Note: the PDK is modified. The flow below ran on ASAP7 with modified .lib files, in which the cells' delays, pin capacitances and power were randomly rescaled. The results are therefore not those of the original ASAP7. The other PDK files (.lef, .gds, wire RC) are unchanged.

--- src/rtl/mem_arbiter_if.sv ---
// Bus bundle for mem_arbiter: requester ports A and B plus the single memory port.
// slave is the arbiter's view; master is the view of the requesters and the memory.
interface mem_arbiter_if #(
    parameter int ADDR_W = 32,
    parameter int DATA_W = 32
);
    logic              a_req;
    logic              a_wr;
    logic [ADDR_W-1:0] a_adr;
    logic [DATA_W-1:0] a_wdata;
    logic              a_ack;
    logic [DATA_W-1:0] a_rdata;
    logic              a_rvalid;

    logic              b_req;
    logic              b_wr;
    logic [ADDR_W-1:0] b_adr;
    logic [DATA_W-1:0] b_wdata;
    logic              b_ack;
    logic [DATA_W-1:0] b_rdata;
    logic              b_rvalid;

    logic [ADDR_W-1:0] mem_adr;
    logic [DATA_W-1:0] mem_d_in;
    logic              mem_mrd;
    logic              mem_mwr;
    logic [DATA_W-1:0] mem_d_out;

    modport slave (
        input  a_req, a_wr, a_adr, a_wdata,
        output a_ack, a_rdata, a_rvalid,
        input  b_req, b_wr, b_adr, b_wdata,
        output b_ack, b_rdata, b_rvalid,
        output mem_adr, mem_d_in, mem_mrd, mem_mwr,
        input  mem_d_out
    );

    modport master (
        output a_req, a_wr, a_adr, a_wdata,
        input  a_ack, a_rdata, a_rvalid,
        output b_req, b_wr, b_adr, b_wdata,
        input  b_ack, b_rdata, b_rvalid,
        input  mem_adr, mem_d_in, mem_mrd, mem_mwr,
        output mem_d_out
    );
endinterface

--- src/rtl/mem_arbiter.sv ---
// Two-requester single-port memory arbiter, one access per SERVE cycle, round-robin by default.
// Define ARB_FIXED_PRIO_EN to give requester A strict priority over B (last is then ignored).

// Per-requester read return: captures memory read data at the end of a served read cycle.
module mem_arbiter_rport #(
    parameter int DATA_W = 32
) (
    input  logic              clk,
    input  logic              rst,
    input  logic              cap,
    input  logic [DATA_W-1:0] d,
    output logic [DATA_W-1:0] rdata,
    output logic              rvalid
);
    always_ff @(posedge clk) begin
        if (rst) begin
            rdata  <= '0;
            rvalid <= 1'b0;
        end else begin
            rvalid <= cap;
            if (cap) rdata <= d;
        end
    end
endmodule

module mem_arbiter #(
    parameter int ADDR_W = 32,
    parameter int DATA_W = 32
) (
    input logic         clk,
    input logic         rst,
    mem_arbiter_if.slave bus
);
    localparam int NUM_PORTS = 2;
    localparam int PA = 0;
    localparam int PB = 1;

    typedef enum logic [1:0] {
        IDLE    = 2'd0,
        SERVE_A = 2'd1,
        SERVE_B = 2'd2
    } state_t;

    state_t state, state_nxt;
    logic   last, last_nxt;   // 0: A served last, 1: B served last

    logic [NUM_PORTS-1:0]             req, wr, sel, ack, cap, rvalid;
    logic [NUM_PORTS-1:0][ADDR_W-1:0] adr;
    logic [NUM_PORTS-1:0][DATA_W-1:0] wdata, rdata;
    logic [ADDR_W-1:0]                mem_adr_c;
    logic [DATA_W-1:0]                mem_din_c;

    assign req   = {bus.b_req,   bus.a_req};
    assign wr    = {bus.b_wr,    bus.a_wr};
    assign adr   = {bus.b_adr,   bus.a_adr};
    assign wdata = {bus.b_wdata, bus.a_wdata};

    always_ff @(posedge clk) begin
        if (rst) begin
            state <= IDLE;
            last  <= 1'b1;
        end else begin
            state <= state_nxt;
            last  <= last_nxt;
        end
    end

    // A requester is never granted two cycles in a row; IDLE ties go by last (or to A when fixed).
    always_comb begin
        state_nxt = state;
        last_nxt  = last;
        unique case (state)
            IDLE: begin
                if (req[PA] && req[PB]) begin
`ifdef ARB_FIXED_PRIO_EN
                    state_nxt = SERVE_A;
`else
                    state_nxt = last ? SERVE_A : SERVE_B;
`endif
                end else if (req[PA]) begin
                    state_nxt = SERVE_A;
                end else if (req[PB]) begin
                    state_nxt = SERVE_B;
                end else begin
                    state_nxt = IDLE;
                end
            end
            SERVE_A: begin
                last_nxt = 1'b0;
`ifdef ARB_FIXED_PRIO_EN
                state_nxt = (req[PB] && !req[PA]) ? SERVE_B : IDLE;
`else
                state_nxt = req[PB] ? SERVE_B : IDLE;
`endif
            end
            SERVE_B: begin
                last_nxt  = 1'b1;
                state_nxt = req[PA] ? SERVE_A : IDLE;
            end
            default: state_nxt = IDLE;
        endcase
    end

    assign sel[PA] = (state == SERVE_A);
    assign sel[PB] = (state == SERVE_B);

    // Reset gates the strobes combinationally so an in-flight write never lands.
    assign ack = sel & {NUM_PORTS{!rst}};
    assign cap = ack & ~wr;

    always_comb begin
        mem_adr_c = '0;
        mem_din_c = '0;
        for (int i = 0; i < NUM_PORTS; i++) begin
            if (sel[i]) begin
                mem_adr_c = adr[i];
                mem_din_c = wdata[i];
            end
        end
    end

    assign bus.mem_adr  = mem_adr_c;
    assign bus.mem_d_in = mem_din_c;
    assign bus.mem_mwr  = |(ack & wr);
    assign bus.mem_mrd  = |(ack & ~wr);
    assign bus.a_ack    = ack[PA];
    assign bus.b_ack    = ack[PB];

    for (genvar gi = 0; gi < NUM_PORTS; gi++) begin : g_rport
        mem_arbiter_rport #(.DATA_W(DATA_W)) u_rport (
            .clk    (clk),
            .rst    (rst),
            .cap    (cap[gi]),
            .d      (bus.mem_d_out),
            .rdata  (rdata[gi]),
            .rvalid (rvalid[gi])
        );
    end

    assign bus.a_rdata  = rdata[PA];
    assign bus.b_rdata  = rdata[PB];
    assign bus.a_rvalid = rvalid[PA];
    assign bus.b_rvalid = rvalid[PB];

    a_one_ack: assert property (@(posedge clk) !(bus.a_ack && bus.b_ack));
    a_one_dir: assert property (@(posedge clk) !(bus.mem_mrd && bus.mem_mwr));
    a_one_rv:  assert property (@(posedge clk) !(bus.a_rvalid && bus.b_rvalid));
    a_no_back: assert property (@(posedge clk) disable iff (rst)
                                (state != IDLE) |=> (state_nxt != state || state == IDLE));
endmodule

--- src/flat_wrapper.sv ---
// flat-port wrapper written by rule: the top's interface ports become plain ports
module mem_arbiter_flat 
#(
    parameter int ADDR_W = 32,
    parameter int DATA_W = 32
)
  (clk, rst, bus_a_req, bus_a_wr, bus_a_adr, bus_a_wdata, bus_a_ack, bus_a_rdata, bus_a_rvalid, bus_b_req, bus_b_wr, bus_b_adr, bus_b_wdata, bus_b_ack, bus_b_rdata, bus_b_rvalid, bus_mem_adr, bus_mem_d_in, bus_mem_mrd, bus_mem_mwr, bus_mem_d_out);
  mem_arbiter_if #(.ADDR_W(ADDR_W), .DATA_W(DATA_W)) bus_i ();
  input logic clk;
  input logic rst;
  input wire logic [$bits(bus_i.a_req)-1:0] bus_a_req;
  input wire logic [$bits(bus_i.a_wr)-1:0] bus_a_wr;
  input wire logic [$bits(bus_i.a_adr)-1:0] bus_a_adr;
  input wire logic [$bits(bus_i.a_wdata)-1:0] bus_a_wdata;
  output wire logic [$bits(bus_i.a_ack)-1:0] bus_a_ack;
  output wire logic [$bits(bus_i.a_rdata)-1:0] bus_a_rdata;
  output wire logic [$bits(bus_i.a_rvalid)-1:0] bus_a_rvalid;
  input wire logic [$bits(bus_i.b_req)-1:0] bus_b_req;
  input wire logic [$bits(bus_i.b_wr)-1:0] bus_b_wr;
  input wire logic [$bits(bus_i.b_adr)-1:0] bus_b_adr;
  input wire logic [$bits(bus_i.b_wdata)-1:0] bus_b_wdata;
  output wire logic [$bits(bus_i.b_ack)-1:0] bus_b_ack;
  output wire logic [$bits(bus_i.b_rdata)-1:0] bus_b_rdata;
  output wire logic [$bits(bus_i.b_rvalid)-1:0] bus_b_rvalid;
  output wire logic [$bits(bus_i.mem_adr)-1:0] bus_mem_adr;
  output wire logic [$bits(bus_i.mem_d_in)-1:0] bus_mem_d_in;
  output wire logic [$bits(bus_i.mem_mrd)-1:0] bus_mem_mrd;
  output wire logic [$bits(bus_i.mem_mwr)-1:0] bus_mem_mwr;
  input wire logic [$bits(bus_i.mem_d_out)-1:0] bus_mem_d_out;
  assign bus_i.a_req = bus_a_req;
  assign bus_i.a_wr = bus_a_wr;
  assign bus_i.a_adr = bus_a_adr;
  assign bus_i.a_wdata = bus_a_wdata;
  assign bus_a_ack = bus_i.a_ack;
  assign bus_a_rdata = bus_i.a_rdata;
  assign bus_a_rvalid = bus_i.a_rvalid;
  assign bus_i.b_req = bus_b_req;
  assign bus_i.b_wr = bus_b_wr;
  assign bus_i.b_adr = bus_b_adr;
  assign bus_i.b_wdata = bus_b_wdata;
  assign bus_b_ack = bus_i.b_ack;
  assign bus_b_rdata = bus_i.b_rdata;
  assign bus_b_rvalid = bus_i.b_rvalid;
  assign bus_mem_adr = bus_i.mem_adr;
  assign bus_mem_d_in = bus_i.mem_d_in;
  assign bus_mem_mrd = bus_i.mem_mrd;
  assign bus_mem_mwr = bus_i.mem_mwr;
  assign bus_i.mem_d_out = bus_mem_d_out;
  mem_arbiter #(.ADDR_W(ADDR_W), .DATA_W(DATA_W)) u_core (.clk(clk), .rst(rst), .bus(bus_i));
endmodule
--- config.mk ---
export PLATFORM = asap7
export DESIGN_NAME = mem_arbiter_flat
export DESIGN_NICKNAME = d
export VERILOG_FILES = /design/src/rtl/mem_arbiter_if.sv /design/src/rtl/mem_arbiter.sv /design/src/flat_wrapper.sv
export SDC_FILE = /design/constraint.sdc
export NUM_CORES = 1
export LEC_CHECK = 0
export ABC_AREA = 1
export BC_NLDM_LIB_FILES = /design/modified/asap7sc7p5t_AO_RVT_FF_nldm_211120.lib /design/modified/asap7sc7p5t_INVBUF_RVT_FF_nldm_220122.lib /design/modified/asap7sc7p5t_OA_RVT_FF_nldm_211120.lib /design/modified/asap7sc7p5t_SIMPLE_RVT_FF_nldm_211120.lib /design/modified/asap7sc7p5t_SEQ_RVT_FF_nldm_220123.lib
export BUFFER_PORTS_ARGS = -buffer_cell BUFx2_ASAP7_75t_R
export CORE_ASPECT_RATIO = 0.9
export CORE_MARGIN = 1.2
export CORE_UTILIZATION = 35
export CORNER = BC
export DETAILED_ROUTE_END_ITERATION = 8
export PLACE_DENSITY = 0.66
export SETUP_SLACK_MARGIN = 50.0
export SLEW_MARGIN = 20
export SYNTH_ARGS = -nofsm -noshare
export SYNTH_HDL_FRONTEND = slang
export SYNTH_SLANG_ARGS = --single-unit
--- constraint.sdc ---
# times in ps, capacitances in fF
create_clock -name clk -period 130 [get_ports clk]
set_input_delay 19.5 -clock clk [delete_from_list [all_inputs] [get_ports clk]]
set_output_delay 19.5 -clock clk [all_outputs]
set_load 5 [all_outputs]
--- asap7_excerpts/config.mk ---
# From asap7/config.mk (excerpt)
# The design's config.mk overrides what is set with ?=.
export DONT_USE_CELLS          = *x1p*_ASAP7* *xp*_ASAP7*
export DONT_USE_CELLS          += SDF* ICG*
export PLACE_DENSITY ?= 0.60
export MIN_ROUTING_LAYER       ?= M2
export MIN_CLK_ROUTING_LAYER   ?= M4
export MAX_ROUTING_LAYER       ?= M7
--- asap7_excerpts/tech.lef ---
# From asap7/lef/asap7_tech_1x_201209.lef (excerpt)
LAYER M1
  TYPE ROUTING ;
  DIRECTION VERTICAL ;
  PITCH 0.036 ;
  WIDTH 0.018 ;
END M1
LAYER M2
  TYPE ROUTING ;
  DIRECTION HORIZONTAL ;
  WIDTH 0.018 ;
  PITCH 0.045 0.036 ;
END M2
LAYER M3
  TYPE ROUTING ;
  DIRECTION VERTICAL ;
  PITCH 0.036 ;
  WIDTH 0.018 ;
END M3
LAYER M4
  TYPE ROUTING ;
  DIRECTION HORIZONTAL ;
  PITCH 0.048 ;
  WIDTH 0.024 ;
END M4
LAYER M5
  TYPE ROUTING ;
  DIRECTION VERTICAL ;
  PITCH 0.048 ;
  WIDTH 0.024 ;
END M5
LAYER M6
  TYPE ROUTING ;
  DIRECTION HORIZONTAL ;
  PITCH 0.064 ;
  WIDTH 0.032 ;
END M6
LAYER M7
  TYPE ROUTING ;
  DIRECTION VERTICAL ;
  PITCH 0.064 ;
  WIDTH 0.032 ;
  TYPE ROUTING ;
  DIRECTION VERTICAL ;
END M7
# From asap7/lef/asap7sc7p5t_28_R_1x_220121a.lef (excerpt)
SITE asap7sc7p5t
  CLASS CORE ;
  SIZE 0.054 BY 0.270 ;
END asap7sc7p5t
--- asap7_excerpts/setRC.tcl ---
# From asap7/setRC.tcl (excerpt)
# kohm/um and fF/um, for estimates until the routed wires are extracted.
set_layer_rc -layer M2 -resistance 4.62311E-02 -capacitance 1.84542E-01
set_layer_rc -layer M3 -resistance 3.63251E-02 -capacitance 1.53955E-01
set_layer_rc -layer M4 -resistance 2.03083E-02 -capacitance 1.89434E-01
set_layer_rc -layer M5 -resistance 1.93005E-02 -capacitance 1.71593E-01
set_layer_rc -layer M6 -resistance 1.18619E-02 -capacitance 1.76146E-01
set_layer_rc -layer M7 -resistance 1.25311E-02 -capacitance 1.47030E-01
set_wire_rc -signal -resistance 3.23151E-02 -capacitance 1.73323E-01
set_wire_rc -clock -resistance 5.13971E-02 -capacitance 1.44549E-01
--- asap7_excerpts/modified/cells.lib ---
/* modified .lib: these are not the original PDK's values */
/* Excerpt of the modified library that the flow read. Cells: for some kinds of gate, the type with
   the most total area after synthesis of the first run. It also covers part of the worst setup path
   after layout of the first run. Some of that path's arcs have their delay table, with only the
   index points near the path's slews and loads. Where several tables fit an arc's edges, the
   slowest sets its delay; tables that set no delay on this path are left out. The other tables are
   samples, cut to their first index points. All files have the units and conditions of the first.
   Other cells, attributes and tables are omitted. */
/* /design/modified/asap7sc7p5t_AO_RVT_FF_nldm_211120.lib (modified) */
library (asap7sc7p5t_AO_RVT_FF_nldm_211120) {
  delay_model : table_lookup;
  capacitive_load_unit (1,ff);
  leakage_power_unit : "1pW";
  time_unit : "1ps";
  voltage_unit : "1V";
  input_threshold_pct_fall : 50;
  input_threshold_pct_rise : 50;
  nom_voltage : 0.77;
  output_threshold_pct_fall : 50;
  output_threshold_pct_rise : 50;
  slew_lower_threshold_pct_fall : 10;
  slew_lower_threshold_pct_rise : 10;
  slew_upper_threshold_pct_fall : 90;
  slew_upper_threshold_pct_rise : 90;
  lu_table_template (delay_template_7x7_x1) {
    variable_1 : input_net_transition;
    variable_2 : total_output_net_capacitance;
  }
  cell (AO21x2_ASAP7_75t_R) {
    area : 0.10206;
    leakage_power () {
      value : 150.943;
    }
    pin (Y) {
      direction : output;
      function : "(A1 * A2) + (B)";
      timing () {
        related_pin : "B";
        timing_sense : positive_unate;
        timing_type : combinational;
        when : "(!A1 * A2)";
        cell_fall (delay_template_7x7_x1) {
          index_1 ("5, 10, 20");
          index_2 ("1.44, 2.88");
          values ( \
            "20.1781, 22.9348", \
            "21.4291, 24.1953", \
            "23.9259, 26.6731" \
          );
        }
      }
    }
    pin (A1) {
      direction : input;
      capacitance : 0.489512;
    }
    pin (A2) {
      direction : input;
      capacitance : 0.502091;
    }
    pin (B) {
      direction : input;
      capacitance : 0.502291;
    }
  }
}
/* /design/modified/asap7sc7p5t_INVBUF_RVT_FF_nldm_220122.lib (modified) */
library (asap7sc7p5t_INVBUF_RVT_FF_nldm_211120) {
  lu_table_template (delay_template_7x7_x1) {
    variable_1 : input_net_transition;
    variable_2 : total_output_net_capacitance;
  }
  cell (BUFx12f_ASAP7_75t_R) {
    area : 0.26244;
    pin (Y) {
      direction : output;
      function : "A";
      timing () {
        related_pin : "A";
        timing_sense : positive_unate;
        timing_type : combinational;
        cell_fall (delay_template_7x7_x1) {
          index_1 ("10, 20");
          index_2 ("23.04, 46.08, 92.16");
          values ( \
            "15.0172, 19.2131, 27.1677", \
            "17.4802, 21.6876, 29.6374" \
          );
        }
      }
    }
    pin (A) {
      direction : input;
      capacitance : 2.13343;
    }
  }
  cell (BUFx3_ASAP7_75t_R) {
    area : 0.08748;
    leakage_power () {
      value : 139.598;
    }
    pin (Y) {
      direction : output;
      function : "A";
    }
    pin (A) {
      direction : input;
      capacitance : 0.568681;
    }
  }
  cell (BUFx6f_ASAP7_75t_R) {
    area : 0.1458;
    pin (Y) {
      direction : output;
      function : "A";
      timing () {
        related_pin : "A";
        timing_sense : positive_unate;
        timing_type : combinational;
        cell_fall (delay_template_7x7_x1) {
          index_1 ("5, 10, 20, 40");
          index_2 ("2.88, 5.76, 11.52, 23.04");
          values ( \
            "9.4463, 10.7673, 12.9873, 16.9254", \
            "10.8257, 12.1371, 14.3735, 18.3037", \
            "13.3169, 14.6486, 16.844, 20.772", \
            "16.8923, 18.2979, 20.5951, 24.6078" \
          );
        }
      }
    }
    pin (A) {
      direction : input;
      capacitance : 1.09319;
    }
  }
  cell (INVx1_ASAP7_75t_R) {
    area : 0.04374;
    leakage_power () {
      value : 69.1463;
    }
    pin (Y) {
      direction : output;
      function : "!A";
      timing () {
        related_pin : "A";
        timing_sense : negative_unate;
        timing_type : combinational;
        cell_rise (delay_template_7x7_x1) {
          index_1 ("5, 10, 20");
          index_2 ("0.72, 1.44, 2.88");
          values ( \
            "6.17767, 8.52665, 13.1263", \
            "7.93568, 10.5269, 15.1058", \
            "10.4236, 13.8655, 19.2892" \
          );
        }
      }
    }
    pin (A) {
      direction : input;
      capacitance : 0.492276;
    }
  }
}
/* /design/modified/asap7sc7p5t_OA_RVT_FF_nldm_211120.lib (modified) */
library (asap7sc7p5t_OA_RVT_FF_nldm_211120) {
  lu_table_template (delay_template_7x7_x1) {
    variable_1 : input_net_transition;
    variable_2 : total_output_net_capacitance;
  }
  power_lut_template (power_template_7x7_x1) {
    variable_1 : input_transition_time;
    variable_2 : total_output_net_capacitance;
  }
  cell (OAI21x1_ASAP7_75t_R) {
    area : 0.11664;
    leakage_power () {
      value : 174.907;
    }
    pin (Y) {
      direction : output;
      function : "(!A1 * !A2) + (!B)";
      timing () {
        related_pin : "A1";
        timing_sense : negative_unate;
        timing_type : combinational;
        cell_rise (delay_template_7x7_x1) {
          index_1 ("5, 10, 20");
          index_2 ("0.72, 1.44, 2.88");
          values ( \
            "8.31027, 10.3986, 14.4392", \
            "9.95118, 12.0068, 16.0597", \
            "12.6897, 15.2322, 19.5737" \
          );
        }
      }
      internal_power () {
        related_pin : "B";
        when : "(!A1 * A2)";
        rise_power (power_template_7x7_x1) {
          index_1 ("5, 10, 20");
          index_2 ("0.72, 1.44, 2.88");
          values ( \
            "0.591797, 0.60324, 0.619155", \
            "0.578087, 0.584992, 0.599582", \
            "0.578251, 0.583491, 0.588951" \
          );
        }
      }
    }
    pin (A1) {
      direction : input;
      capacitance : 1.0905;
    }
    pin (A2) {
      direction : input;
      capacitance : 0.94945;
    }
    pin (B) {
      direction : input;
      capacitance : 1.21342;
    }
  }
}
/* /design/modified/asap7sc7p5t_SIMPLE_RVT_FF_nldm_211120.lib (modified) */
library (asap7sc7p5t_SIMPLE_RVT_FF_nldm_250407) {
  lu_table_template (delay_template_7x7) {
    variable_1 : input_net_transition;
    variable_2 : total_output_net_capacitance;
  }
  power_lut_template (power_template_7x7) {
    variable_1 : input_transition_time;
    variable_2 : total_output_net_capacitance;
  }
  cell (AND3x1_ASAP7_75t_R) {
    area : 0.08748;
    cell_leakage_power : 130.899;
    leakage_power () {
      value : 130.899;
    }
    pin (Y) {
      direction : output;
      function : "(A * B * C)";
      timing () {
        related_pin : "B";
        timing_sense : positive_unate;
        timing_type : combinational;
        cell_fall (delay_template_7x7) {
          index_1 ("20, 40");
          index_2 ("0.72, 1.44");
          values ( \
            "11.3731, 12.8549", \
            "14.119, 15.6554" \
          );
        }
      }
    }
    pin (A) {
      direction : input;
      capacitance : 0.659855;
    }
    pin (B) {
      direction : input;
      capacitance : 0.618571;
    }
    pin (C) {
      direction : input;
      capacitance : 0.651871;
    }
  }
  cell (NAND3x1_ASAP7_75t_R) {
    area : 0.16038;
    cell_leakage_power : 132.087;
    leakage_power () {
      value : 132.087;
    }
    pin (Y) {
      direction : output;
      function : "(!A) + (!B) + (!C)";
      timing () {
        related_pin : "A";
        timing_sense : negative_unate;
        timing_type : combinational;
        cell_rise (delay_template_7x7) {
          index_1 ("5, 10, 20");
          index_2 ("0.72, 1.44, 2.88");
          values ( \
            "5.84628, 7.61513, 10.9604", \
            "7.15777, 8.88413, 12.2321", \
            "9.17736, 11.3709, 14.9316" \
          );
        }
      }
      internal_power () {
        related_pin : "C";
        rise_power (power_template_7x7) {
          index_1 ("5, 10, 20");
          index_2 ("0.72, 1.44, 2.88");
          values ( \
            "2.19998, 2.20422, 2.20666", \
            "2.16503, 2.16898, 2.17859", \
            "2.13958, 2.14338, 2.15064" \
          );
        }
      }
    }
    pin (A) {
      direction : input;
      capacitance : 1.37806;
    }
    pin (B) {
      direction : input;
      capacitance : 1.3405;
    }
    pin (C) {
      direction : input;
      capacitance : 1.29341;
    }
  }
  cell (NOR2x1_ASAP7_75t_R) {
    area : 0.08748;
    cell_leakage_power : 51.8364;
    leakage_power () {
      value : 51.8364;
    }
    pin (Y) {
      direction : output;
      function : "(!A * !B)";
      timing () {
        related_pin : "A";
        timing_sense : negative_unate;
        timing_type : combinational;
        cell_rise (delay_template_7x7) {
          index_1 ("5, 10");
          index_2 ("0.72, 1.44, 2.88");
          values ( \
            "7.41358, 9.47765, 13.5147", \
            "8.74522, 10.8752, 14.9324" \
          );
        }
      }
    }
    pin (A) {
      direction : input;
      capacitance : 0.980496;
    }
    pin (B) {
      direction : input;
      capacitance : 0.993771;
    }
  }
}
/* /design/modified/asap7sc7p5t_SEQ_RVT_FF_nldm_220123.lib (modified) */
library (asap7sc7p5t_SEQ_RVT_FF_nldm_220123) {
  lu_table_template (delay_template_7x7) {
    variable_1 : input_net_transition;
    variable_2 : total_output_net_capacitance;
  }
  power_lut_template (passive_power_template_7x1) {
    variable_1 : input_transition_time;
  }
  cell (DFFHQNx1_ASAP7_75t_R) {
    area : 0.2916;
    leakage_power () {
      value : 278.791;
    }
    pin (QN) {
      direction : output;
      function : "IQN";
    }
    pin (CLK) {
      direction : input;
      capacitance : 0.50113;
      internal_power () {
        when : "(!D * !QN)";
        fall_power (passive_power_template_7x1) {
          index_1 ("5, 10, 20");
          values ( \
            "1.1241, 1.11503, 1.10696" \
          );
        }
      }
    }
    pin (D) {
      direction : input;
      capacitance : 0.596496;
    }
    ff (IQN,IQNN) {
      clocked_on : "CLK";
      next_state : "!D";
    }
  }
  cell (DFFHQNx2_ASAP7_75t_R) {
    area : 0.30618;
    pin (QN) {
      direction : output;
      function : "IQN";
      timing () {
        related_pin : "CLK";
        timing_sense : non_unate;
        timing_type : rising_edge;
        cell_fall (delay_template_7x7) {
          index_1 ("10, 20");
          index_2 ("1.44, 2.88");
          values ( \
            "56.3772, 61.9307", \
            "60.0957, 65.6483" \
          );
        }
      }
    }
    pin (CLK) {
      direction : input;
      capacitance : 0.501081;
    }
    pin (D) {
      direction : input;
      capacitance : 0.596691;
    }
    ff (IQN,IQNN) {
      clocked_on : "CLK";
      next_state : "!D";
    }
  }
}
The following results are with the modified .lib, not the original.
The excerpt's cells in the synthesized netlist of the first run
cells by type
  cell                           number  area of all instances (sq um)
  DFFHQNx1                       69      20.120
  NAND3x1                        56      8.981
  OAI21x1                        65      7.582
  AND3x1                         67      5.861
  NOR2x1                         66      5.774
  AO21x2                         33      3.368
  INVx1                          67      2.931
  BUFx3                          26      2.274
  BUFx6f                         11      1.604
  BUFx12f                        6       1.575
  types not in the excerpt (16)  133     17.642
  total                          599     77.711

Worst setup path after layout of the first run, arc by arc
With extracted wires. A load is pins plus wire; the timer also models wire resistance, so a delay can differ from the table's value at that load.

launch
  path type = register to output
  launch clock arrival = 36.3 ps

arcs
  cell      arc      transitions  wire delay to the input (ps)  slew at the input (ps)  load (fF)  cell delay (ps)
  DFFHQNx2  CLK->QN  rise->fall   0.0                           14.5                    1.19       57.0
  BUFx6f    A->Y     fall->fall   0.1                           20.6                    12.28      16.8
  BUFx12f   A->Y     fall->fall   0.7                           12.3                    28.44      12.8
  AND3x1    B->Y     fall->fall   11.9                          39.2                    0.85       14.2
  AO21x2    B->Y     fall->fall   0.1                           5.6                     1.15       19.7
  BUFx6f    A->Y     fall->fall   0.1                           8.1                     5.14       11.1

at the end point
  data arrival time = 181.4 ps
  data required time = 110.5 ps
  slack = -70.9 ps

The following results are with the modified .lib, not the original.
==> impl_metrics.tcl, run 1 <==
set metrics [dict create \
    root_buffer "BUFx4" \
    crit_type "register to output port" \
    fp.coreArea_sq_um 216 \
    insertion_delay_ps 36 \
    synth_cell_types 26 \
    fin_total_pwr_mw 3.01 \
    cap_violations 0 \
    power_frac_comb 0.367 \
    critPathLaunchType "register" \
    place_hpwl_mm 1.86 \
    place_congestion 0.558 \
    reg2reg_depth 10 \
    ys_seq_elements 69 \
    num_vias 7304 \
    grt_use_total 0.100 \
    clockBufferDepth 2 \
    viasPerCell 6.15 \
    synth_top_area_frac 0.259 \
    hold_viol 0 \
    wl_mm 2.55 \
    yosys_warnings 1 \
    io_buffers 299 \
    clockPowerShare 0.200 \
    synth_area_sq_um 77.7 \
    start_util 0.360 \
    cts.sinks 69 \
    htree_levels 3 \
    endpoint "bus_mem_d_in[19]" \
    firstDrtPassIters 3 \
    clkTransAtPathRegs_ps 14 \
    grt-ovfl-total 0 \
    p_int_mw 2.19 \
    crit_path_end_kind "output port" \
    worstReg2RegEnd "u_core.g_rport[1].u_rport.rdata[7]" \
    min_path_type "input port to register" \
    fin_ws_ps -70.9 \
    power_density_nw_per_um2 21900 \
    status "complete, but fails checks" \
    crit_arrival_ps 181 \
    final_cell_area_sq_um 138 \
    syn_nets 765 \
    drive_above_1_share 0.728 \
    yosysSeqAreaShare 0.259 \
    num_rows 51 \
    grt_pass1_vias 7019 \
    swShare 0.272 \
    die-width_microns 18.1 \
    max_slew.worst_pin.slew_ps 51.2 \
    clock_skew_ps 2.00 \
    max_freq_mhz 4980 \
    rsz0062_at_grt "yes" \
    yosys.area.top_type "DFFHQNx1" \
    cp_max_fo 38 \
    area_growth_pct 77.1 \
    cts_tree "done" \
    route.detailed.drc 0 \
    vdd_ir_drop_max_uv 7790 \
    utilization 0.638 \
    cts_made_buffers 9 \
    boundaryPins 300 \
    rrSetupSlack_ps -48 \
    place_area_sq_um 109 \
    drv_slew 0 \
    period_share 1.55 \
    p_seq_frac 0.433 \
    drtIter0Drc 86 \
    p_switching_mw 0.820 \
    final.fill_count 1005 \
    worstPathRequired_ps 111 \
    slew_headroom 0.840 \
    grt_pass1_wl_mm 3.85 \
    post-place-ws_ps -29.9 \
    synth_area_leaders "DFFHQNx1 26%, NAND3x1 12%, NAND2x2 11%" \
    r2r_start "u_core.state[1]" \
    grt_max_degree 39 \
    final_nets 1247 \
    n_antenna_cell 0 \
    wl_per_cell_microns 2.15 \
    die_area_sq_um 299 \
    leakagePower_nw 147 \
    violations "setup timing" \
    fp.dieH_microns 16.5 \
    cp-startpoint "u_core.state[0]" \
    synth_cells 599 \
    setup_viol 200 \
    fin_crit_ps 201 \
    ant_nets 0 \
    syn_avg_cell_area_sq_um 0.130 \
]
==> state kept, by name, indices dropped and copies added (netlist names) <==
name	count
u_core.g_rport.u_rport.rdata	64
u_core.g_rport.u_rport.rvalid	2
u_core.last	1
u_core.state	2
==> worst min-delay path by stage <==
stage / from / end / depth (start not counted)
finish: bus_mem_d_out[17] / u_core.g_rport[1].u_rport.rdata[17] / 4
detailed placement: bus_b_req / u_core.state[1] / 2
CTS: bus_mem_d_out[18] / u_core.g_rport[1].u_rport.rdata[18] / 4
global placement: bus_b_req / u_core.state[1] / 2
global route: bus_mem_d_out[17] / u_core.g_rport[1].u_rport.rdata[17] / 4
floorplan: bus_b_req / u_core.state[1] / 1
==> area by class of cell <==
class                   instances  area [sq um]  area share
clock buffers                  10          1.24     0.00901
clock inverters                 6         0.919     0.00668
inverters                      72          4.48      0.0325
multi-input cells             401          52.9       0.384
flip-flops and latches         69          20.1       0.146
well taps                     102          2.97      0.0216
repair buffers                528          55.0       0.400
==> cell usage in the layout, fill, tap and decap left out, types with 2 or more instances in the layout <==
cell,instances
NOR2x1,65
NOR2x2,3
NAND2x2,58
BUFx4,9
CKINVDCx5p33,2
INVx1,2
BUFx12f,19
INVx3,2
AO21x2,64
OAI21x1,65
BUFx6f,157
BUFx3,98
AND3x1,65
NAND2x1,7
DFFHQNx1,68
OAI22x1,2
BUFx2,253
NAND3x2,47
INVx2,68
NAND3x1,20
==> critical path, stage by stage, from the launching register on <==
cell and delay (ps):
DFFHQNx2 57, BUFx6f 17, BUFx12f 13, AND3x1 14
AO21x2 20, BUFx6f 11
==> cell usage after synthesis (all sizes together) <==
| library cell | count |
|---|---|
| AND2 | 1 |
| AO21 | 64 |
| AND4 | 1 |
| AND3 | 67 |
| OAI21 | 65 |
| INV | 72 |
| OA21 | 1 |
| NOR2 | 67 |
| DFFHQN | 69 |
| NAND3 | 67 |
| NAND2 | 65 |
| OAI22 | 2 |
| BUF | 58 |
==> power groups by stage <==
stage,clock [mW],combinational [mW],sequential (mW)
finish,0.603,1.11,1.30
global placement,0,0.826,1.35
global route,0.634,1.14,1.30
CTS,0.608,1.06,1.31
floorplan,0,0.552,1.35
detailed placement,0,0.826,1.35
==> cells by family after synthesis <==
kind of cell,share of synthesized area
AND/OR/NAND/NOR,0.428
AO/OA/AOI/OAI,0.181
buffers and inverters,0.133
flip-flops,0.259
==> stage by stage <==
step / TNS [ps] / hold slack, ps / instances
2_1_floorplan: -2210 / 14.7 / 599
3_3_place_gp: -3277 / 26.9 / 1005
3_5_place_dp: -3395 / 26.7 / 1005
4_1_cts: -7054 / 0.145 / 1164
5_1_grt: -8745 / 0.213 / 1188
6_report: -7559 / 1.95 / 1188
==> metal layers <==
layer / wire, microns / up-vias / part of all wire / track usage
M5: 148 / 0 / 0.058 / 0.0375
M4: 308 / 177 / 0.12 / 0.0424
M3: 1210 / 513 / 0.47 / 0.194
M6: 0 / 0 / 0 / 0
M2: 888 / 3751 / 0.35 / 0.217
M7: 0 / - / 0 / 0
M1: - / 2863 / - / -
==> what timing repair did <==
| action | 4_1_cts | 5_1_grt |
|---|---|---|
| pin swaps | 19 | 26 |
| endpoints found under the setup margin | 203 | 203 |
| setup buffers | 65 | 19 |
| cloned | 7 | 0 |
| endpoints found under the hold margin | 66 | 5 |
| hold buffers | 71 | 5 |
| resized for setup | 282 | 50 |
No activity file was read; power rests on OpenSTA's default activity.
==> run 2, diff against run 1 <==
==> constraint.sdc (replaced) <==
# times in ps, capacitances in fF
create_clock -name clk -period 130 [get_ports clk]
set_input_delay 19.5 -clock clk [delete_from_list [all_inputs] [get_ports clk]]
set_output_delay 19.5 -clock clk [all_outputs]
set_load 2 [all_outputs]
The following results are with the modified .lib, not the original.
==> impl_metrics.tcl, run 2 (synthesis results as in run 1) <==
set metrics [dict create \
    cpMostUsedCell "BUFx6f" \
    crit_slowest_cell "DFFHQNx2" \
    drive_above_1_share 0.676 \
    clock_skew_ps 1.76 \
    cts_made_buffers 9 \
    dr_wl_m3_mm 1.09 \
    hold_viol 0 \
    setup_viol 198 \
    max_freq_mhz 5110 \
    cts_tree "done" \
    place_congestion 0.561 \
    start_util 0.360 \
    io_buffers 299 \
    swShare 0.254 \
    grt-ovfl-total 0 \
    rsz0062_at_grt "yes" \
    crit_path_end_kind "output port" \
    placed_cells 1002 \
    ant_nets 0 \
    worstPathRequired_ps 111 \
    cp_max_fo 27 \
    power_density_nw_per_um2 21600 \
    cts.sinks 69 \
    p_seq_frac 0.496 \
    clockBufferDepth 2 \
    holdWs_ps 2.48 \
    layout_commonest_cell "BUFx2" \
    num_rows 51 \
    top_register "u_core.g_rport.u_rport.rdata" \
    instances_no_fill 1123 \
    min_path_type "input port to register" \
    reg_top3 "u_core.g_rport.u_rport.rdata x64, u_core.g_rport.u_rport.rvalid x2, u_core.state x2" \
    grt_pass1_wl_mm 3.66 \
    grt_use_total 0.0958 \
    fin_total_pwr_mw 2.64 \
    root_buffer "BUFx4" \
    leakagePower_nw 121 \
    die_area_sq_um 299 \
    crit_arrival_ps 176 \
    fp.dieH_microns 16.5 \
    final_nets 1184 \
    grt_pass1_vias 6654 \
    crit_type "register to output port" \
    route.detailed.drc 0 \
    area_growth_pct 57.5 \
    firstDrtPassIters 2 \
    drv_slew 0 \
    max_slew.worst_pin.slew_ps 47.7 \
    wl_mm 2.43 \
    status "complete, but fails checks" \
    fp.coreArea_sq_um 216 \
    clockPowerShare 0.180 \
    fin_ws_ps -65.7 \
    period_share 1.51 \
    n_antenna_cell 0 \
    wl_m4_microns 307 \
    p_int_mw 1.97 \
    htree_levels 3 \
    num_vias 6976 \
    viasPerCell 6.21 \
    clkTransAtPathRegs_ps 13 \
    final_cell_mix "321 x BUFx2, 86 x BUFx3, 68 x DFFHQNx1, 67 x INVx2, 66 x NOR2x1" \
    worst_path_largest_cell_delay_ps 61 \
    final.fill_count 1097 \
    place_hpwl_mm 1.91 \
    cap_violations 0 \
    wl_per_cell_microns 2.16 \
    die-width_microns 18.1 \
    critPathLaunchType "register" \
    cp_cell_sequence "BUFx6f > NOR2x2 > BUFx6f > AO21x2 > BUFx2" \
    drtIter0Drc 152 \
    insertion_delay_ps 36 \
    boundaryPins 300 \
    p_switching_mw 0.671 \
    slew_headroom 0.851 \
    power_frac_comb 0.324 \
    violations "setup timing" \
    largest_register_ffs 64 \
    grt_max_degree 29 \
    wl_m2_microns 888 \
    fin_crit_ps 196 \
    vdd_ir_drop_max_uv 6860 \
]
run 2: power groups by stage:
stage / Combinational (mW) / Clock (mW) / Sequential [mW]
after floorplan: 0.445 / 0 / 1.35
final: 0.856 / 0.475 / 1.31
after global placement: 0.722 / 0 / 1.35
after detailed placement: 0.723 / 0 / 1.35
after CTS: 0.805 / 0.482 / 1.31
after global routing: 0.887 / 0.507 / 1.31
run 2: per-stage QoR:
stage | setup slack [ps] | setup TNS, ps | cell area [sq um] | util
2_1_floorplan | -17.8 | -1902 | 83.1 | -
3_3_place_gp | -25.6 | -2914 | 108 | 0.500
3_5_place_dp | -27.6 | -2971 | 108 | 0.500
4_1_cts | -65.8 | -6064 | 117 | 0.542
5_1_grt | -72.9 | -7084 | 122 | 0.567
6_report | -65.7 | -5974 | 122 | 0.567
run 2: cell type report:
cell class / instances / area (sq um) / area share
clock buffer: 9 / 0.919 / 0.00751
clock inverter: 5 / 0.306 / 0.00250
inverter: 72 / 4.43 / 0.0362
multi-input combinational: 400 / 52.0 / 0.425
sequential: 69 / 20.1 / 0.165
tap: 102 / 2.97 / 0.0243
timing repair buffer: 466 / 41.6 / 0.340
run 2: routing by layer:
layer	track usage	part of all wire	up-vias
M7	0	0	-
M6	0	0	0
M5	0.0359	0.057	0
M4	0.0439	0.13	158
M3	0.177	0.45	492
M2	0.214	0.37	3591
M1	-	-	2735
run 2: critical path: cells and delay by family (launching register included):
family | cells | cell delay (ps)
and+or+nand+nor | 1 | 10
buffers and inverters | 3 | 44
DFF | 1 | 61
AOI/OAI and AO/OA | 1 | 21
run 2: repair_timing:
item | CTS | global route
endpoints found under the hold margin | 66 | 10
cloned | 4 | 0
hold buffers | 74 | 10
resized for setup | 64 | 71
endpoints found under the setup margin | 203 | 203
setup buffers | 4 | 15
pin swaps | 42 | 42
run 2: worst paths after layout:
| check | cells after the start | end | from | slack, ps |
|---|---|---|---|---|
| worst max-delay path | 5 | bus_mem_d_in[30] | u_core.state[0] | -66 |
| worst min-delay path | 4 | u_core.g_rport[1].u_rport.rdata[18] | bus_mem_d_out[18] | 2 |
| worst max register to register | 10 | u_core.g_rport[0].u_rport.rdata[8] | u_core.state[0] | -38 |
| worst min register to register | 2 | u_core.last | u_core.last | 54 |
==> run 3, diff against run 2 <==
--- a/config.mk
+++ b/config.mk
@@ -10,11 +10,12 @@
 export BUFFER_PORTS_ARGS = -buffer_cell BUFx2_ASAP7_75t_R
 export CORE_ASPECT_RATIO = 0.9
 export CORE_MARGIN = 1.2
-export CORE_UTILIZATION = 35
+export CORE_UTILIZATION = 37
 export CORNER = BC
 export DETAILED_ROUTE_END_ITERATION = 8
-export PLACE_DENSITY = 0.66
+export PLACE_DENSITY = 0.69
 export SETUP_SLACK_MARGIN = 50.0
+export SKIP_CTS_REPAIR_TIMING = 1
 export SLEW_MARGIN = 20
 export SYNTH_ARGS = -nofsm -noshare
 export SYNTH_HDL_FRONTEND = slang
The following results are with the modified .lib, not the original.
==> impl_metrics.tcl, run 3 (synthesis results as in run 1) <==
set metrics [dict create \
    status "complete, but fails checks" \
    violations "setup timing" \
    period_share 1.52 \
    area_growth_pct 67.6 \
    worstPathRequired_ps 111 \
    grt_pass1_wl_mm 3.45 \
    drtIter0Drc 139 \
    min_path_type "input port to register" \
    max_slew.worst_pin.slew_ps 65.0 \
    grt-ovfl-total 0 \
    placed_cells 1007 \
    root_buffer "BUFx4" \
    grt_pass1_vias 6166 \
    slew_headroom 0.797 \
    ant_nets 0 \
    cts.sinks 69 \
    cts_made_buffers 9 \
    critPathLaunchType "register" \
    cts_tree "done" \
    route.detailed.drc 0 \
    die_area_sq_um 285 \
    layout_commonest_cell "BUFx2" \
    die-width_microns 17.7 \
    vdd_ir_drop_max_uv 7000 \
    start_util 0.378 \
    crit_type "register to output port" \
    drv_slew 0 \
    crit_arrival_ps 179 \
    crit_path_end_kind "output port" \
    fp.coreArea_sq_um 206 \
    reg_top3 "u_core.g_rport.u_rport.rdata x64, u_core.g_rport.u_rport.rvalid x2, u_core.state x2" \
    firstDrtPassIters 4 \
    viasPerCell 6.18 \
    final_cell_mix "242 x BUFx2, 218 x BUFx3, 68 x INVx2, 68 x DFFHQNx1, 66 x AND3x1" \
    place_congestion 0.574 \
    instances_no_fill 1192 \
    n_antenna_cell 0 \
    clockBufferDepth 2 \
    num_rows 50 \
    fp.dieH_microns 16.1 \
    final_nets 1253 \
    drive_above_1_share 0.697 \
    setup_viol 194 \
    hold_viol 0 \
    grt_max_degree 35 \
    fin_total_pwr_mw 2.84 \
    num_vias 7364 \
    htree_levels 3 \
    top_register "u_core.g_rport.u_rport.rdata" \
    boundaryPins 300 \
    place_hpwl_mm 1.89 \
    cap_violations 0 \
    power_density_nw_per_um2 21800 \
    insertion_delay_ps 37 \
    rsz0062_at_grt "yes" \
    cp_max_fo 8 \
    leakagePower_nw 134 \
    clock_skew_ps 1.63 \
    wl_per_cell_microns 2.13 \
    wl_mm 2.54 \
    largest_register_ffs 64 \
    fin_crit_ps 198 \
    clkTransAtPathRegs_ps 14 \
    fin_ws_ps -68.1 \
    io_buffers 299 \
    max_freq_mhz 5050 \
    grt_use_total 0.0950 \
]
## run 3: worst paths after layout
check / to / depth (start not counted) / start / slack [ps]
hold reg to reg: u_core.last / 2 / u_core.last / 54
setup / recovery: bus_mem_adr[7] / 7 / u_core.state[1] / -68
hold / removal: u_core.state[0] / 4 / bus_b_req / 2
setup reg to reg: u_core.g_rport[0].u_rport.rdata[7] / 9 / u_core.state[0] / -36
## run 3: report_power, final
group	total [mW]	switching (mW)	leakage [nW]	internal (mW)
clock	0.600	0.311	1.87	0.289
sequential	1.30	0.0158	21.0	1.29
combinational	0.930	0.389	111	0.542
## run 3: through the flow
stage	hold WS [ps]	instance area, sq um	util	TNS (ps)	setup WS (ps)
after floorplan	14.7	83.1	-	-1902	-17.8
after global placement	27.5	109	0.529	-2906	-26.6
after detailed placement	27.7	109	0.529	-2941	-26.4
after CTS	-14.4	111	0.538	-5816	-69.4
after global routing	0.642	130	0.633	-7403	-74.2
final	2.15	130	0.633	-6325	-68.1
## run 3: area by class of cell
cell class / count / area (sq um)
Clock buffer: 10 / 1.24
Clock inverter: 6 / 0.714
Fill cell: 1051 / 75.4
Inverter: 72 / 4.42
Multi-Input combinational cell: 400 / 51.8
Sequential cell: 69 / 20.1
Tap cell: 100 / 2.92
Timing Repair Buffer: 535 / 49.0
## run 3: metal layers
metal | routed length [microns] | share of wire | up-vias | GRT usage
M1 | - | - | 2877 | -
M2 | 909 | 0.36 | 3782 | 0.207
M3 | 1140 | 0.45 | 528 | 0.168
M4 | 296 | 0.12 | 177 | 0.0507
M5 | 194 | 0.076 | 0 | 0.0425
M6 | 0 | 0 | 0 | 0
M7 | 0 | 0 | - | 0
## run 3: worst max-delay path, stage by stage, from the launching register on
cell and delay [ps]:
DFFHQNx1 48, BUFx3 15, INVx8 9, NOR2x2 13, BUFx3 13, BUFx6f 10
AO21x1 19, BUFx3 13
